==> src/rtl/bram_stream_reader_if.sv <==
// Stream/ROM bundle for bram_stream_reader.
// Ports: ROM side (ram_enable, address, ram_data), stream side (out_*).
interface bram_stream_reader_if #(
    parameter int RAM_WIDTH = 8,
    parameter int ADDR_SIZE = 8
);
    logic                 ram_enable;
    logic [ADDR_SIZE-1:0] address;
    logic [RAM_WIDTH-1:0] ram_data;
    logic [RAM_WIDTH-1:0] out_data;
    logic                 out_valid;
    logic                 out_ready;
    logic                 out_last;

    modport master (
        output ram_enable,
        output address,
        input  ram_data,
        output out_data,
        output out_valid,
        output out_last,
        input  out_ready
    );

    modport slave (
        input  ram_enable,
        input  address,
        output ram_data,
        input  out_data,
        input  out_valid,
        input  out_last,
        output out_ready
    );
endinterface

==> src/rtl/bram_stream_reader.sv <==
// Walks ROM addresses START_ADDR..END_ADDR and streams the words out.
// Ports: clock, reset (async high), start, busy, done, bus (ROM + stream).
module bram_stream_reader #(
    parameter int RAM_WIDTH  = 8,
    parameter int ADDR_SIZE  = 8,
    parameter int START_ADDR = 0,
    parameter int END_ADDR   = 2**ADDR_SIZE-1
) (
    input  logic clock,
    input  logic reset,
    input  logic start,
    output logic busy,
    output logic done,
    bram_stream_reader_if.master bus
);
    typedef enum logic [1:0] {IDLE, ISSUE, DRAIN} state_t;

    localparam logic [ADDR_SIZE-1:0] FIRST = ADDR_SIZE'(START_ADDR);
    localparam logic [ADDR_SIZE-1:0] LAST  = ADDR_SIZE'(END_ADDR);

    state_t               state, state_nxt;
    logic [ADDR_SIZE-1:0] addr;
    logic                 pend;
    logic                 pend_last;
    logic [RAM_WIDTH-1:0] mem_data [2];
    logic                 mem_last [2];
    logic                 wr_ptr, rd_ptr;
    logic [1:0]           count;
    logic                 pop, issue, at_end;
    logic [2:0]           occ;

    always_comb begin
        state_nxt = state;
        issue     = 1'b0;
        done      = 1'b0;
        at_end    = (addr == LAST);
        pop       = (count != 2'd0) & bus.out_ready;
        occ       = {1'b0, count} + {2'b0, pend};
        unique case (state)
            IDLE: begin
                if (start)
                    state_nxt = ISSUE;
            end
            ISSUE: begin
                // Words buffered plus in flight after this edge stay <= 2.
                issue = (occ <= 3'd1 + {2'b0, pop});
                if (issue && at_end)
                    state_nxt = DRAIN;
            end
            DRAIN: begin
                if (pop && bus.out_last) begin
                    done      = 1'b1;
                    state_nxt = IDLE;
                end
            end
            default: state_nxt = IDLE;
        endcase
    end

    assign busy           = (state != IDLE);
    assign bus.ram_enable = issue;
    assign bus.address    = addr;
    assign bus.out_valid  = (count != 2'd0);
    assign bus.out_data   = mem_data[rd_ptr];
    assign bus.out_last   = (count != 2'd0) & mem_last[rd_ptr];

    always_ff @(posedge clock or posedge reset) begin
        if (reset)
            state <= IDLE;
        else
            state <= state_nxt;
    end

    always_ff @(posedge clock or posedge reset) begin
        if (reset) begin
            addr      <= FIRST;
            pend      <= 1'b0;
            pend_last <= 1'b0;
            wr_ptr    <= 1'b0;
            rd_ptr    <= 1'b0;
            count     <= 2'd0;
            for (int i = 0; i < 2; i++) begin
                mem_data[i] <= '0;
                mem_last[i] <= 1'b0;
            end
        end else begin
            if (state == IDLE && start)
                addr <= FIRST;
            else if (issue && !at_end)
                addr <= addr + ADDR_SIZE'(1);
            // Remember whether the read now in the ROM was the final one.
            pend      <= issue;
            pend_last <= issue & at_end;
            if (pend) begin
                mem_data[wr_ptr] <= bus.ram_data;
                mem_last[wr_ptr] <= pend_last;
                wr_ptr           <= ~wr_ptr;
            end
            if (pop)
                rd_ptr <= ~rd_ptr;
            if (pend && !pop)
                count <= count + 2'd1;
            else if (!pend && pop)
                count <= count - 2'd1;
        end
    end
endmodule

==> src/flat_wrapper.sv <==
// flat-port wrapper written by rule: the top's interface ports become plain ports
module bram_stream_reader_flat 
#(
    parameter int RAM_WIDTH  = 8,
    parameter int ADDR_SIZE  = 8,
    parameter int START_ADDR = 0,
    parameter int END_ADDR   = 2**ADDR_SIZE-1
)
  (clock, reset, start, busy, done, bus_ram_enable, bus_address, bus_ram_data, bus_out_data, bus_out_valid, bus_out_last, bus_out_ready);
  bram_stream_reader_if #(.RAM_WIDTH(RAM_WIDTH), .ADDR_SIZE(ADDR_SIZE)) bus_i ();
  input  logic clock;
  input  logic reset;
  input  logic start;
  output logic busy;
  output logic done;
  output wire logic [$bits(bus_i.ram_enable)-1:0] bus_ram_enable;
  output wire logic [$bits(bus_i.address)-1:0] bus_address;
  input wire logic [$bits(bus_i.ram_data)-1:0] bus_ram_data;
  output wire logic [$bits(bus_i.out_data)-1:0] bus_out_data;
  output wire logic [$bits(bus_i.out_valid)-1:0] bus_out_valid;
  output wire logic [$bits(bus_i.out_last)-1:0] bus_out_last;
  input wire logic [$bits(bus_i.out_ready)-1:0] bus_out_ready;
  assign bus_ram_enable = bus_i.ram_enable;
  assign bus_address = bus_i.address;
  assign bus_i.ram_data = bus_ram_data;
  assign bus_out_data = bus_i.out_data;
  assign bus_out_valid = bus_i.out_valid;
  assign bus_out_last = bus_i.out_last;
  assign bus_i.out_ready = bus_out_ready;
  bram_stream_reader #(.RAM_WIDTH(RAM_WIDTH), .ADDR_SIZE(ADDR_SIZE), .START_ADDR(START_ADDR), .END_ADDR(END_ADDR)) u_core (.clock(clock), .reset(reset), .start(start), .busy(busy), .done(done), .bus(bus_i));
endmodule
==> config.mk <==
export PLATFORM = asap7
export DESIGN_NAME = bram_stream_reader_flat
export DESIGN_NICKNAME = d
export VERILOG_FILES = /design/src/rtl/bram_stream_reader_if.sv /design/src/rtl/bram_stream_reader.sv /design/src/flat_wrapper.sv
export SDC_FILE = /design/constraint.sdc
export NUM_CORES = 1
export LEC_CHECK = 0
export BUFFER_PORTS_ARGS = -buffer_cell BUFx2_ASAP7_75t_R
export CELL_PAD_IN_SITES_DETAIL_PLACEMENT = 1
export CELL_PAD_IN_SITES_GLOBAL_PLACEMENT = 2
export CORE_ASPECT_RATIO = 0.75
export CORE_UTILIZATION = 40
export CORNER = BC
export CTS_BUF_LIST = BUFx4_ASAP7_75t_R BUFx8_ASAP7_75t_R BUFx16f_ASAP7_75t_R
export DETAILED_ROUTE_END_ITERATION = 10
export PLACE_DENSITY = 0.88
export RECOVER_POWER = 25
export SLEW_MARGIN = 40
export SYNTH_ARGS = -nofsm -noshare
export SYNTH_HDL_FRONTEND = slang
export SYNTH_SLANG_ARGS = --single-unit
==> constraint.sdc <==
# times in ps, capacitances in fF
create_clock -name clock -period 452 [get_ports clock]
set_input_delay 45.2 -clock clock [delete_from_list [all_inputs] [get_ports clock]]
set_output_delay 45.2 -clock clock [all_outputs]
set_load 5 [all_outputs]
==> results of run 1 <==
-- flip-flops by register name (all words and copies together) (netlist names) --
signal / cells
u_core.bus.address: 8
u_core.count: 2
u_core.mem_data: 16
u_core.mem_last: 2
u_core.pend: 1
u_core.pend_last: 1
u_core.rd_ptr: 1
u_core.state: 2
u_core.wr_ptr: 1
-- cell families after synthesis --
kind of cell | synth area share
XOR/XNOR | 0.01826
AND/OR/NAND/NOR | 0.2352
flip-flops | 0.4892
AO/OA/AOI/OAI | 0.1832
other | 0.001660
buffers and inverters | 0.07250
-- synthesized netlist by cell type --
library cell and count:
AND2x2 3, AND3x1 7, AND4x1 2, AND4x2 1, AO21x1 1, AO21x2 2, AO31x2 2, AO32x1 1
AOI211x1 1, AOI21x1 1, BUFx2 8, BUFx3 1, BUFx6f 1, DFFASRHQNx1 34, INVx1 25, NAND2x1 31
NOR2x1 5, OA211x2 4, OA21x2 29, OAI21x1 2, OR2x2 5, OR3x1 4, OR4x1 7, OR5x1 3
TIEHIx1 1, XNOR2x2 2, XOR2x2 1
-- metal layers --
layer | routed length (um) | up-vias | global-route usage
M4 | 40 | 29 | 0.02137
M5 | 23 | 0 | 0.02891
M1 | - | 697 | -
M6 | 0 | 0 | 0
M7 | 0 | - | 0
M2 | 213 | 1016 | 0.1506
M3 | 205 | 103 | 0.1004
-- worst max-delay path, delay by kind of cell, from the launching register on --
family / cells / cell delay, ps
DFF: 1 / 90
and+or+nand+nor: 2 / 46
AOI/OAI and AO/OA: 1 / 24
buffers and inverters: 1 / 20
-- worst max-delay path by stage --
stage	startpoint	end	slack, ps	cells past startpoint
2_1_floorplan	u_core.count[0]	done	243	4
3_3_place_gp	u_core.rd_ptr	done	230	4
3_5_place_dp	u_core.rd_ptr	done	228	4
4_1_cts	u_core.rd_ptr	done	182	4
5_1_grt	u_core.rd_ptr	done	174	4
6_report	u_core.rd_ptr	done	182	4
-- cell type report --
type | count | area [um^2]
tie cells | 34 | 1.487
inverters | 25 | 1.094
clock buffers | 7 | 0.7873
multi-input cells | 114 | 11.50
repair buffers | 32 | 2.333
fillers | 467 | 31.45
flip-flops and latches | 34 | 12.89
clock inverters | 1 | 0.05832
well taps | 50 | 1.458
-- power groups by stage --
stage	clock [mW]	sequential (mW)	combinational, mW
6_report	0.0796	0.243	0.341
5_1_grt	0.0844	0.247	0.356
4_1_cts	0.0811	0.243	0.344
3_5_place_dp	0	0.246	0.343
3_3_place_gp	0	0.245	0.341
2_1_floorplan	0	0.224	0.309
-- through the flow --
| step | power [mW] | area (um^2) |
|---|---|---|
| 2_1_floorplan | 0.5330 | 27.79 |
| 4_1_cts | 0.6682 | 31.62 |
| 3_3_place_gp | 0.5861 | 30.76 |
| 3_5_place_dp | 0.5887 | 30.78 |
| 6_report | 0.6639 | 31.61 |
| 5_1_grt | 0.6875 | 31.61 |
==> out/qor.csv, run 1 <==
stage;metric;value;unit
run_status;status;completed;
global_routing;largest net degree at the start of global routing;35;
placement;placed wire-length estimate;359;um
placement;Final Wtd Congestion;0.5489;
sta;Tmin final;270.4;ps
clock_network;cts repair resizes;0;
min_path;Hold Path Sink;u_core.mem_data[3];
clock_network;Clock transition at path regs;16;ps
global_routing;total grt overflow;0;
power_and_ir_drop;Internal Pwr Total;0.3894;mW
sta;Final Max Tran Viols;0;
sta;Clock Skew;2.575;ps
final_layout;Finished Layout Cells;297;
yosys;Yosys top cell by area;DFFASRHQNx1;
sta;relative slew slack;0.3504;
sta;Least-Margin Pin Slew;207.9;ps
power_and_ir_drop;power per cell area;21000;nW/um^2
final_layout;Final nets;258;
sta;final hold vios;0;
sta;setup TNS;0;ps
drt;Routed wire per std cell;1.623;um
die;Die H;9.028;um
sta;Fin Hold WS;18.10;ps
flow_run;max-cap violations;0;
worst_setup_path;crit path kind;flop to output port;
clock_network;H-Tree Depth;2;
worst_setup_path;reg2reg path depth;3;
clock_network;hold_buf cts;0;
power_and_ir_drop;P_sw;0.2744;mW
die;die area;102.7;um^2
power_and_ir_drop;worst vdd ir;4.101;mV
sta;Final period util;0.5982;
worst_setup_path;CP Cell Sequence;NAND2x1, OA211x2, AND4x2, BUFx2;
die;Die X;11.37;um
worst_setup_path;end of the worst register-to-register path;u_core.state[1];
placement;dpl cells;289;
drt;DRT iter0 DRCs;31;
die;Starting Density;0.4178;
drt;antenna viol nets, final;0;
clock_network;Clk Latency, worst-skew pair;41;ps
min_path;min-delay src;bus_ram_data[3];
worst_setup_path;CP arrival;225;ps
yosys;Synth cell types;27;
drt;vias per inst;6.212;
yosys;mapped cell area;26.35;um^2
power_and_ir_drop;Pleak;14.93;nW
clock_network;CTS buffer count;5;
global_routing;vias in the first global route;1663;
yosys;top cells by area, synth;DFFASRHQNx1 (49%), OA21x2 (11%), NAND2x1 (10%), INVx1 (4.2%), OR4x1 (2.7%);
die;Rows;25;
power_and_ir_drop;sw frac;0.4134;
yosys;share of the synthesized area in the top cell type;0.4892;
drt;drc violations;0;
sta;endpoints failing setup;0;
sta;final setup margin;181.6;ps
power_and_ir_drop;Reg power frac;0.366;
sta;RSZ-0062 raised after global routing;no;
yosys;Mapped Cells;184;
final_layout;most frequent cells in the layout;DFFASRHQNx1 (34), TIEHIx1 (34), BUFx2 (32);
min_path;Hold Path Stages;2;
global_routing;GRT Resource Usage Total;0.06082;
final_layout;layout cell share with drive strength beyond 1;0.3603;
sta;Max Clk Rate;3698;MHz
clock_network;CTS tree;built;
min_path;Hold Crit Class;input pin to flop;
worst_setup_path;CP max-delay cell;DFFASRHQNx1;
worst_setup_path;CP Data Required Time;407;ps
final_layout;fin util;0.5013;
placement;setup slack at placement;228.0;ps
worst_setup_path;Setup crit start kind;flop;
drt;final WL;482;um
worst_setup_path;crit-path max cell delay;90;ps
drt;via count;1845;
worst_setup_path;Max Fanout on Critical Path;19;
die;core region area;63.06;um^2
yosys;Seq cells post-synth;34;
yosys;Avg Cell Area, Syn;0.1432;um^2
die;Top Ports;33;
clock_network;maximum clock path buffer count;2;
final_layout;area delta synth->final;19.98;%
yosys;sequential-to-total area share from yosys stat;0.4892;
final_layout;ant diodes;0;
global_routing;first-pass GRT wire length;765;um
clock_network;Post-CTS Setup Bufs;0;
clock_network;clk sinks;34;
drt;DRT Pass-1 Iters;4;
clock_network;Root Buffer;BUFx4;
power_and_ir_drop;clock share of power;0.120;
placement;# port buffers;32;
power_and_ir_drop;Comb power frac;0.514;
yosys;yosys warns;1;
worst_setup_path;Reg-to-Reg Start;u_core.rd_ptr;
worst_setup_path;CP endpoint kind;output port;
worst_setup_path;R2R Setup Slk;268;ps
Note: power is estimated with default switching activity, not from simulation.
==> run 2: changes to the inputs <==
Settings changed: CORE_UTILIZATION 40 to 34, PLACE_DENSITY 0.88 to 0.8.
Clock period 452 ps to 220 ps, I/O delays scaled along.
==> run 2 against run 1 <==
  * Via count increased by 1.1%
  * Non-clock buffer count increased by 12
  * Register-to-register slack got worse by 230 ps
  * Sequential power increased by 96%
  * Combinational power increased by 120%
  * Die area increased by 14%
  * Hold slack got worse by 12 ps
  * First-iteration DRC count increased by 19%
  * Final cell count increased by 5.4%
  * Clock power increased by 100%
==> out/qor.csv, run 2 (synthesis results as in run 1) <==
stage;metric;value;unit;change
worst_setup_path;CP max-delay cell;DFFASRHQNx1;;
power_and_ir_drop;Pleak;15.65;nW;+4.8%
drt;antenna viol nets, final;0;;unchanged
drt;M2 wire length;227;um;+6.6%
global_routing;vias in the first global route;1783;;+7.2%
power_and_ir_drop;power per cell area;42170;nW/um^2;+100%
placement;Final Wtd Congestion;0.5573;;+1.5%
drt;vias per inst;5.958;;-4.1%
power_and_ir_drop;P_sw;0.5731;mW;+110%
min_path;Hold Path Stages;3;;+1
clock_network;Clock transition at path regs;17;ps;about the same
final_layout;layout cell share with drive strength beyond 1;0.3938;;+0.03350
worst_setup_path;CP endpoint kind;output port;;
die;Die X;12.16;um;+7.0%
drt;M3 WL post-DR;219;um;+6.8%
sta;Final Max Tran Viols;0;;unchanged
worst_setup_path;Worst path depth;4;;unchanged
drt;DRT Pass-1 Iters;2;;-2
sta;RSZ-0062 raised after global routing;no;;
power_and_ir_drop;Total Power;1.377;mW;+110%
clock_network;Post-CTS Setup Bufs;0;;unchanged
min_path;Hold Crit Class;input pin to flop;;
worst_setup_path;CP Data Required Time;198;ps;-209 ps
final_layout;Final nets;270;;+4.7%
worst_setup_path;Reg-to-Reg Start;u_core.pend;;
sta;Clock Skew;2.783;ps;+0.2083 ps
drt;DRT iter0 DRCs;37;;+19%
drt;final WL;509;um;+5.6%
worst_setup_path;R2R Setup Slk;42;ps;-226 ps
worst_setup_path;CP Cell Sequence;NAND2x1, OA211x2, AND4x2, BUFx2;;
global_routing;GRT Resource Usage Total;0.05591;;-0.004905
final_layout;fin util;0.4437;;-0.05762
drt;M4 wire len;36;um;-10%
worst_setup_path;CP top delay family;flip-flops;;
power_and_ir_drop;Internal Pwr Total;0.8041;mW;+110%
run_status;status;completed;;
clock_network;clk sinks;34;;unchanged
power_and_ir_drop;sw frac;0.4161;;+0.002748
sta;final hold vios;0;;unchanged
die;Starting Density;0.3579;;-0.05991
clock_network;H-Tree Depth;2;;unchanged
sta;Tmin final;212.8;ps;
drt;Routed wire per std cell;1.626;um;+0.20%
clock_network;Root Buffer;BUFx4;;
global_routing;first-pass GRT wire length;833;um;+8.9%
sta;final setup margin;7.237;ps;-174.4 ps
die;Top Ports;33;;unchanged
placement;# port buffers;32;;unchanged
sta;Max Clk Rate;4700;MHz;
die;Rows;27;;+8.0%
sta;Least-Margin Pin Slew;120.8;ps;-87.10 ps
clock_network;CTS tree;built;;
clock_network;CTS buffer count;5;;unchanged
worst_setup_path;reg2reg path depth;3;;unchanged
final_layout;ant diodes;0;;unchanged
final_layout;Top reg by flops;u_core.mem_data;;
sta;Final period util;0.9671;;
min_path;Hold Path Sink;u_core.mem_data[6];;
min_path;min-delay src;bus_ram_data[6];;
clock_network;Clk Latency, worst-skew pair;41;ps;about the same
global_routing;largest net degree at the start of global routing;35;;unchanged
global_routing;total grt overflow;0;;unchanged
clock_network;maximum clock path buffer count;2;;unchanged
power_and_ir_drop;worst vdd ir;10.71;mV;+160%
die;die area;117.1;um^2;+14%
worst_setup_path;end of the worst register-to-register path;u_core.mem_data[12];;
placement;placed wire-length estimate;365.7;um;+1.9%
worst_setup_path;worst path buffer plus inverter count;1;;unchanged
power_and_ir_drop;Reg power frac;0.346;;-0.020
drt;via count;1865;;+1.1%
worst_setup_path;Setup crit start kind;flop;;
drt;drc violations;0;;unchanged
sta;setup TNS;0;ps;unchanged
power_and_ir_drop;clock share of power;0.118;;-0.002
power_and_ir_drop;Comb power frac;0.537;;+0.023
worst_setup_path;CP arrival;191;ps;-34 ps
final_layout;max FFs per register;16;;unchanged
sta;relative slew slack;0.6226;;+0.2722
final_layout;area delta synth->final;23.96;%;
final_layout;commonest non-fill, non-tap cell in the layout;BUFx2;;
flow_run;max-cap violations;0;;unchanged
placement;setup slack at placement;43.99;ps;-184.0 ps
die;Die H;9.623;um;+6.6%
die;core region area;73.61;um^2;+17%
worst_setup_path;Max Fanout on Critical Path;6;;-13
worst_setup_path;crit path kind;flop to output port;;
sta;endpoints failing setup;0;;unchanged
final_layout;most frequent cells in the layout;BUFx2 (40), DFFASRHQNx1 (34), TIEHIx1 (34);;
worst_setup_path;crit-path max cell delay;56;ps;-34 ps
==> run 2: cell types whose count changed in the layout (fill, tap and decap cells not counted) <==
cell,before,now
BUFx2,32,40
BUFx3,0,4
AND3x1,7,6
BUFx4,6,5
INVx4,0,1
AND3x2,0,1
==> run 2: timing repair <==
action | in CTS | in global routing
hold endpoints to repair | 16 | 0
hold buffers | 8 | 0
endpoints found under the setup margin | 0 | 2
gates resized for setup | 0 | 2
==> run 2: area by class of cell <==
| class | count | area (um^2) |
|---|---|---|
| Clock buffer | 6 | 0.6853 |
| Clock inverter | 2 | 0.1458 |
| Fill cell | 479 | 40.96 |
| Inverter | 25 | 1.094 |
| Multi-Input combinational cell | 114 | 11.52 |
| Sequential cell | 34 | 12.89 |
| Tap cell | 54 | 1.575 |
| Tie cell | 34 | 1.487 |
| Timing Repair Buffer | 44 | 3.266 |
==> run 2: how the worst max path moves through the flow <==
stage                     slack (ps)             endpoint       startpoint
after floorplan                   35                 done  u_core.count[0]
after global routing               1                 done  u_core.count[0]
final                              7                 done  u_core.count[0]
after global placement            45  u_core.mem_data[12]      u_core.pend
after CTS                          2       bus_ram_enable  u_core.count[0]
after detailed placement          44  u_core.mem_data[12]      u_core.pend
==> run 2: metrics by stage <==
| step | hold slack [ps] | area (um^2) | instances |
|---|---|---|---|
| finish | 6.297 | 32.66 | 313 |
| global route | 4.560 | 32.66 | 313 |
| CTS | 5.449 | 32.64 | 313 |
| detailed placement | 39.75 | 31.23 | 297 |
| global placement | 39.57 | 31.23 | 297 |
| floorplan | 26.88 | 27.79 | 217 |
==> run 2: power by group through the flow <==
stage | Clock, mW | Sequential, mW | Combinational [mW]
3_5_place_dp | 0 | 0.483 | 0.736
3_3_place_gp | 0 | 0.482 | 0.735
5_1_grt | 0.173 | 0.485 | 0.772
2_1_floorplan | 0 | 0.460 | 0.635
6_report | 0.162 | 0.476 | 0.739
4_1_cts | 0.165 | 0.477 | 0.742
==> run 2: layer usage <==
| layer | global-route usage | vias to the layer above | part of all wire |
|---|---|---|---|
| M3 | 0.09962 | 94 | 0.43 |
| M6 | 0 | 0 | 0 |
| M7 | 0 | - | 0 |
| M1 | - | 721 | - |
| M4 | 0.01941 | 28 | 0.071 |
| M5 | 0.02186 | 0 | 0.051 |
| M2 | 0.1336 | 1022 | 0.45 |
==> run 2: worst register-to-register path: stages (launching register included) <==
cell and delay [ps]:
DFFASRHQNx1 58, INVx1 17, NAND2x1 56, OA21x2 35
==> run 3: changes to the inputs <==
Settings changed: ABC_AREA from default to 1, PLACE_DENSITY 0.8 to 0.79.
==> run 3 against run 2 <==
  * Worst setup slack better by 0.73 ps
  * Hold slack worse by 3.3 ps
  * Combinational power up 16%
  * Final cell count up 7.7%
  * Utilization down 1.9 points
  * Synthesized area up 8.4%
  * Clock power down 2%
  * Highest routed layer unchanged
==> out/qor.csv, run 3 <==
stage;metric;value;unit;change
drt;antenna viol nets, final;0;;unchanged
yosys;Avg Cell Area, Syn;0.1413;um^2;-1.3%
sta;Max Clk Rate;4716;MHz;+0.34%
worst_setup_path;CP endpoint kind;output port;;
global_routing;largest net degree at the start of global routing;35;;unchanged
sta;RSZ-0062 raised after global routing;no;;
yosys;Commonest cells post-synth;NAND2x1 (36), DFFASRHQNx1 (34), INVx1 (24), NOR2x1 (20), OA21x2 (17);;
min_path;min-delay src;bus_out_ready;;
power_and_ir_drop;power per cell area;41880;nW/um^2;-0.69%
yosys;sequential-to-total area share from yosys stat;0.4515;;-0.03773
die;Starting Density;0.3462;;-0.01165
worst_setup_path;end of the worst register-to-register path;u_core.bus.address[6];;
clock_network;Clk Latency, worst-skew pair;41;ps;about the same
global_routing;first-pass GRT wire length;857;um;+2.9%
global_routing;total grt overflow;0;;unchanged
die;die area;125.0;um^2;+6.8%
final_layout;area delta synth->final;22.73;%;
run_status;status;completed;;
min_path;Hold Crit Class;input pin to flop;;
sta;endpoints failing setup;0;;unchanged
drt;M3 WL post-DR;213;um;-2.7%
power_and_ir_drop;Pleak;16.81;nW;+7.4%
drt;Routed wire per std cell;1.501;um;-7.7%
final_layout;max FFs per register;16;;unchanged
drt;DRT Pass-1 Iters;2;;unchanged
yosys;ys async rst share;1.000;;unchanged
min_path;Hold Path Sink;u_core.state[1];;
yosys;Mapped Cells;202;;+9.8%
worst_setup_path;CP arrival;190;ps;about the same
yosys;mapped cell area;28.55;um^2;+8.4%
worst_setup_path;crit path kind;flop to output port;;
yosys;Synth cell types;27;;unchanged
sta;Tmin final;212.0;ps;-0.7258 ps
worst_setup_path;reg2reg path depth;7;;+4
clock_network;clk sinks;34;;unchanged
clock_network;cts repair resizes;0;;unchanged
yosys;share of the synthesized area in the top cell type;0.4515;;-0.03773
clock_network;H-Tree Depth;2;;unchanged
drt;vias per inst;5.576;;-6.4%
clock_network;Root Buffer;BUFx4;;
sta;relative slew slack;0.6357;;+0.01317
die;Top Ports;33;;unchanged
clock_network;CTS tree;built;;
sta;Clock Skew;2.343;ps;-0.4398 ps
yosys;Post-synth top flop;DFFASRHQNx1;;
sta;final setup margin;7.963;ps;+0.7258 ps
worst_setup_path;Max Fanout on Critical Path;5;;-1
sta;Final period util;0.9638;;-0.003299
global_routing;GRT Resource Usage Total;0.05274;;-0.003176
clock_network;CTS buffer count;5;;unchanged
yosys;top cells by area, synth;DFFASRHQNx1 (45%), NAND2x1 (11%), NOR2x1 (6.1%), OA21x2 (6.1%), AO21x1 (4.3%);;
final_layout;ant diodes;0;;unchanged
yosys;yosys warns;1;;unchanged
placement;Final Wtd Congestion;0.5241;;-6.0%
die;Rows;29;;+7.4%
min_path;Hold Path Stages;3;;unchanged
yosys;count leader, synth;NAND2x1;;
die;Die H;9.935;um;+3.2%
die;core region area;82.45;um^2;+12%
final_layout;layout cell share with drive strength beyond 1;0.3333;;-0.06049
sta;setup TNS;0;ps;unchanged
yosys;Yosys top cell by area;DFFASRHQNx1;;
clock_network;maximum clock path buffer count;2;;unchanged
drt;DRT iter0 DRCs;34;;-8.1%
clock_network;Clock transition at path regs;16;ps;about the same
placement;placed wire-length estimate;374.6;um;+2.4%
yosys;Seq cells post-synth;34;;unchanged
drt;M4 wire len;26;um;-28%
worst_setup_path;Setup crit start kind;flop;;
drt;via count;1879;;+0.75%
sta;final hold vios;0;;unchanged
flow_run;max-cap violations;0;;unchanged
worst_setup_path;Reg-to-Reg Start;u_core.bus.address[0];;
final_layout;Top reg by flops;u_core.mem_data;;
drt;M2 wire length;245;um;+7.9%
final_layout;most frequent cells in the layout;BUFx2 (41), NAND2x1 (36), DFFASRHQNx1 (34), TIEHIx1 (34), INVx1 (24);;
power_and_ir_drop;worst vdd ir;10.59;mV;-1.1%
global_routing;vias in the first global route;1859;;+4.3%
sta;Least-Margin Pin Slew;116.6;ps;-4.216 ps
placement;setup slack at placement;28.27;ps;-15.72 ps
drt;final WL;506;um;-0.59%
die;Die X;12.58;um;+3.4%
drt;drc violations;0;;unchanged
final_layout;Final nets;291;;+7.8%
worst_setup_path;R2R Setup Slk;26;ps;-15 ps
placement;# port buffers;32;;unchanged
sta;Final Max Tran Viols;0;;unchanged
final_layout;commonest non-fill, non-tap cell in the layout;BUFx2;;
worst_setup_path;CP Data Required Time;198;ps;about the same
## run 3: cell count changes after synthesis, sizes merged, moves of 4 or more
cell / before / now
NOR2: 5 / 24
OA21: 29 / 17
AO21: 3 / 14
NAND2: 31 / 38
OR4: 7 / 0
NAND3: 0 / 5
OA211: 4 / 0
OR2: 5 / 1
## run 3: stage by stage
step	utilization	power (mW)	cell area [um^2]	std cells	hold slack (ps)
after floorplan	-	1.186	29.99	235	26.88
after global placement	0.4078	1.309	33.62	321	39.58
after detailed placement	0.4078	1.316	33.62	321	39.74
after CTS	0.4241	1.475	34.96	336	2.650
after global routing	0.4249	1.525	35.04	337	3.800
final	0.4249	1.467	35.04	337	2.995
## run 3: worst max-delay path: stages (launching register included)
cell	delay, ps
DFFASRHQNx1	56
OR3x2	36
NAND2x2	16
NOR2x2	15
BUFx2	23
## run 3: logic make-up after synthesis
group,after synthesis,share of synthesized area
DFF,34,0.4515
and+or+nand+nor,83,0.2880
AOI/OAI and AO/OA,42,0.1527
other,1,0.001532
buffers and inverters,36,0.07252
xor gates and xnor gates,6,0.03371
## run 3: worst max path at each step
stage	from	cells after the start	endpoint	slack (ps)
final	u_core.count[0]	4	bus_ram_enable	8
after global routing	u_core.count[0]	4	bus_ram_enable	1
after CTS	u_core.rd_ptr	5	done	5
after detailed placement	u_core.bus.address[0]	7	u_core.bus.address[6]	28
after global placement	u_core.bus.address[0]	7	u_core.bus.address[2]	31
after floorplan	u_core.pend	6	u_core.bus.address[6]	33
## run 3: report_power, final
part | internal [mW] | total [mW] | switching, mW
registers | 0.352 | 0.452 | 0.100
clock network | 0.0772 | 0.158 | 0.0805
logic | 0.369 | 0.857 | 0.488
## run 3: routing by layer
metal | GRT usage | vias up | share of wire
M5 | 0.01873 | 0 | 0.040
M2 | 0.1314 | 1039 | 0.48
M1 | - | 747 | -
M4 | 0.01851 | 22 | 0.051
M3 | 0.09132 | 71 | 0.42
M6 | 0 | 0 | 0
M7 | 0 | - | 0
## run 3: area by class of cell
| type | count | area (um^2) |
|---|---|---|
| Clock buffer | 6 | 0.6853 |
| Timing Repair Buffer | 45 | 3.339 |
| Tie cell | 34 | 1.487 |
| Clock inverter | 1 | 0.07290 |
| Multi-Input combinational cell | 131 | 13.54 |
| Tap cell | 58 | 1.691 |
| Inverter | 28 | 1.327 |
| Fill cell | 558 | 47.41 |
| Sequential cell | 34 | 12.89 |
## run 3: timing repair
item / in CTS / in global routing
hold endpoints to repair: 12 / 0
hold buffers: 8 / 0
setup buffers: 0 / 1
setup endpoints to repair: 0 / 1
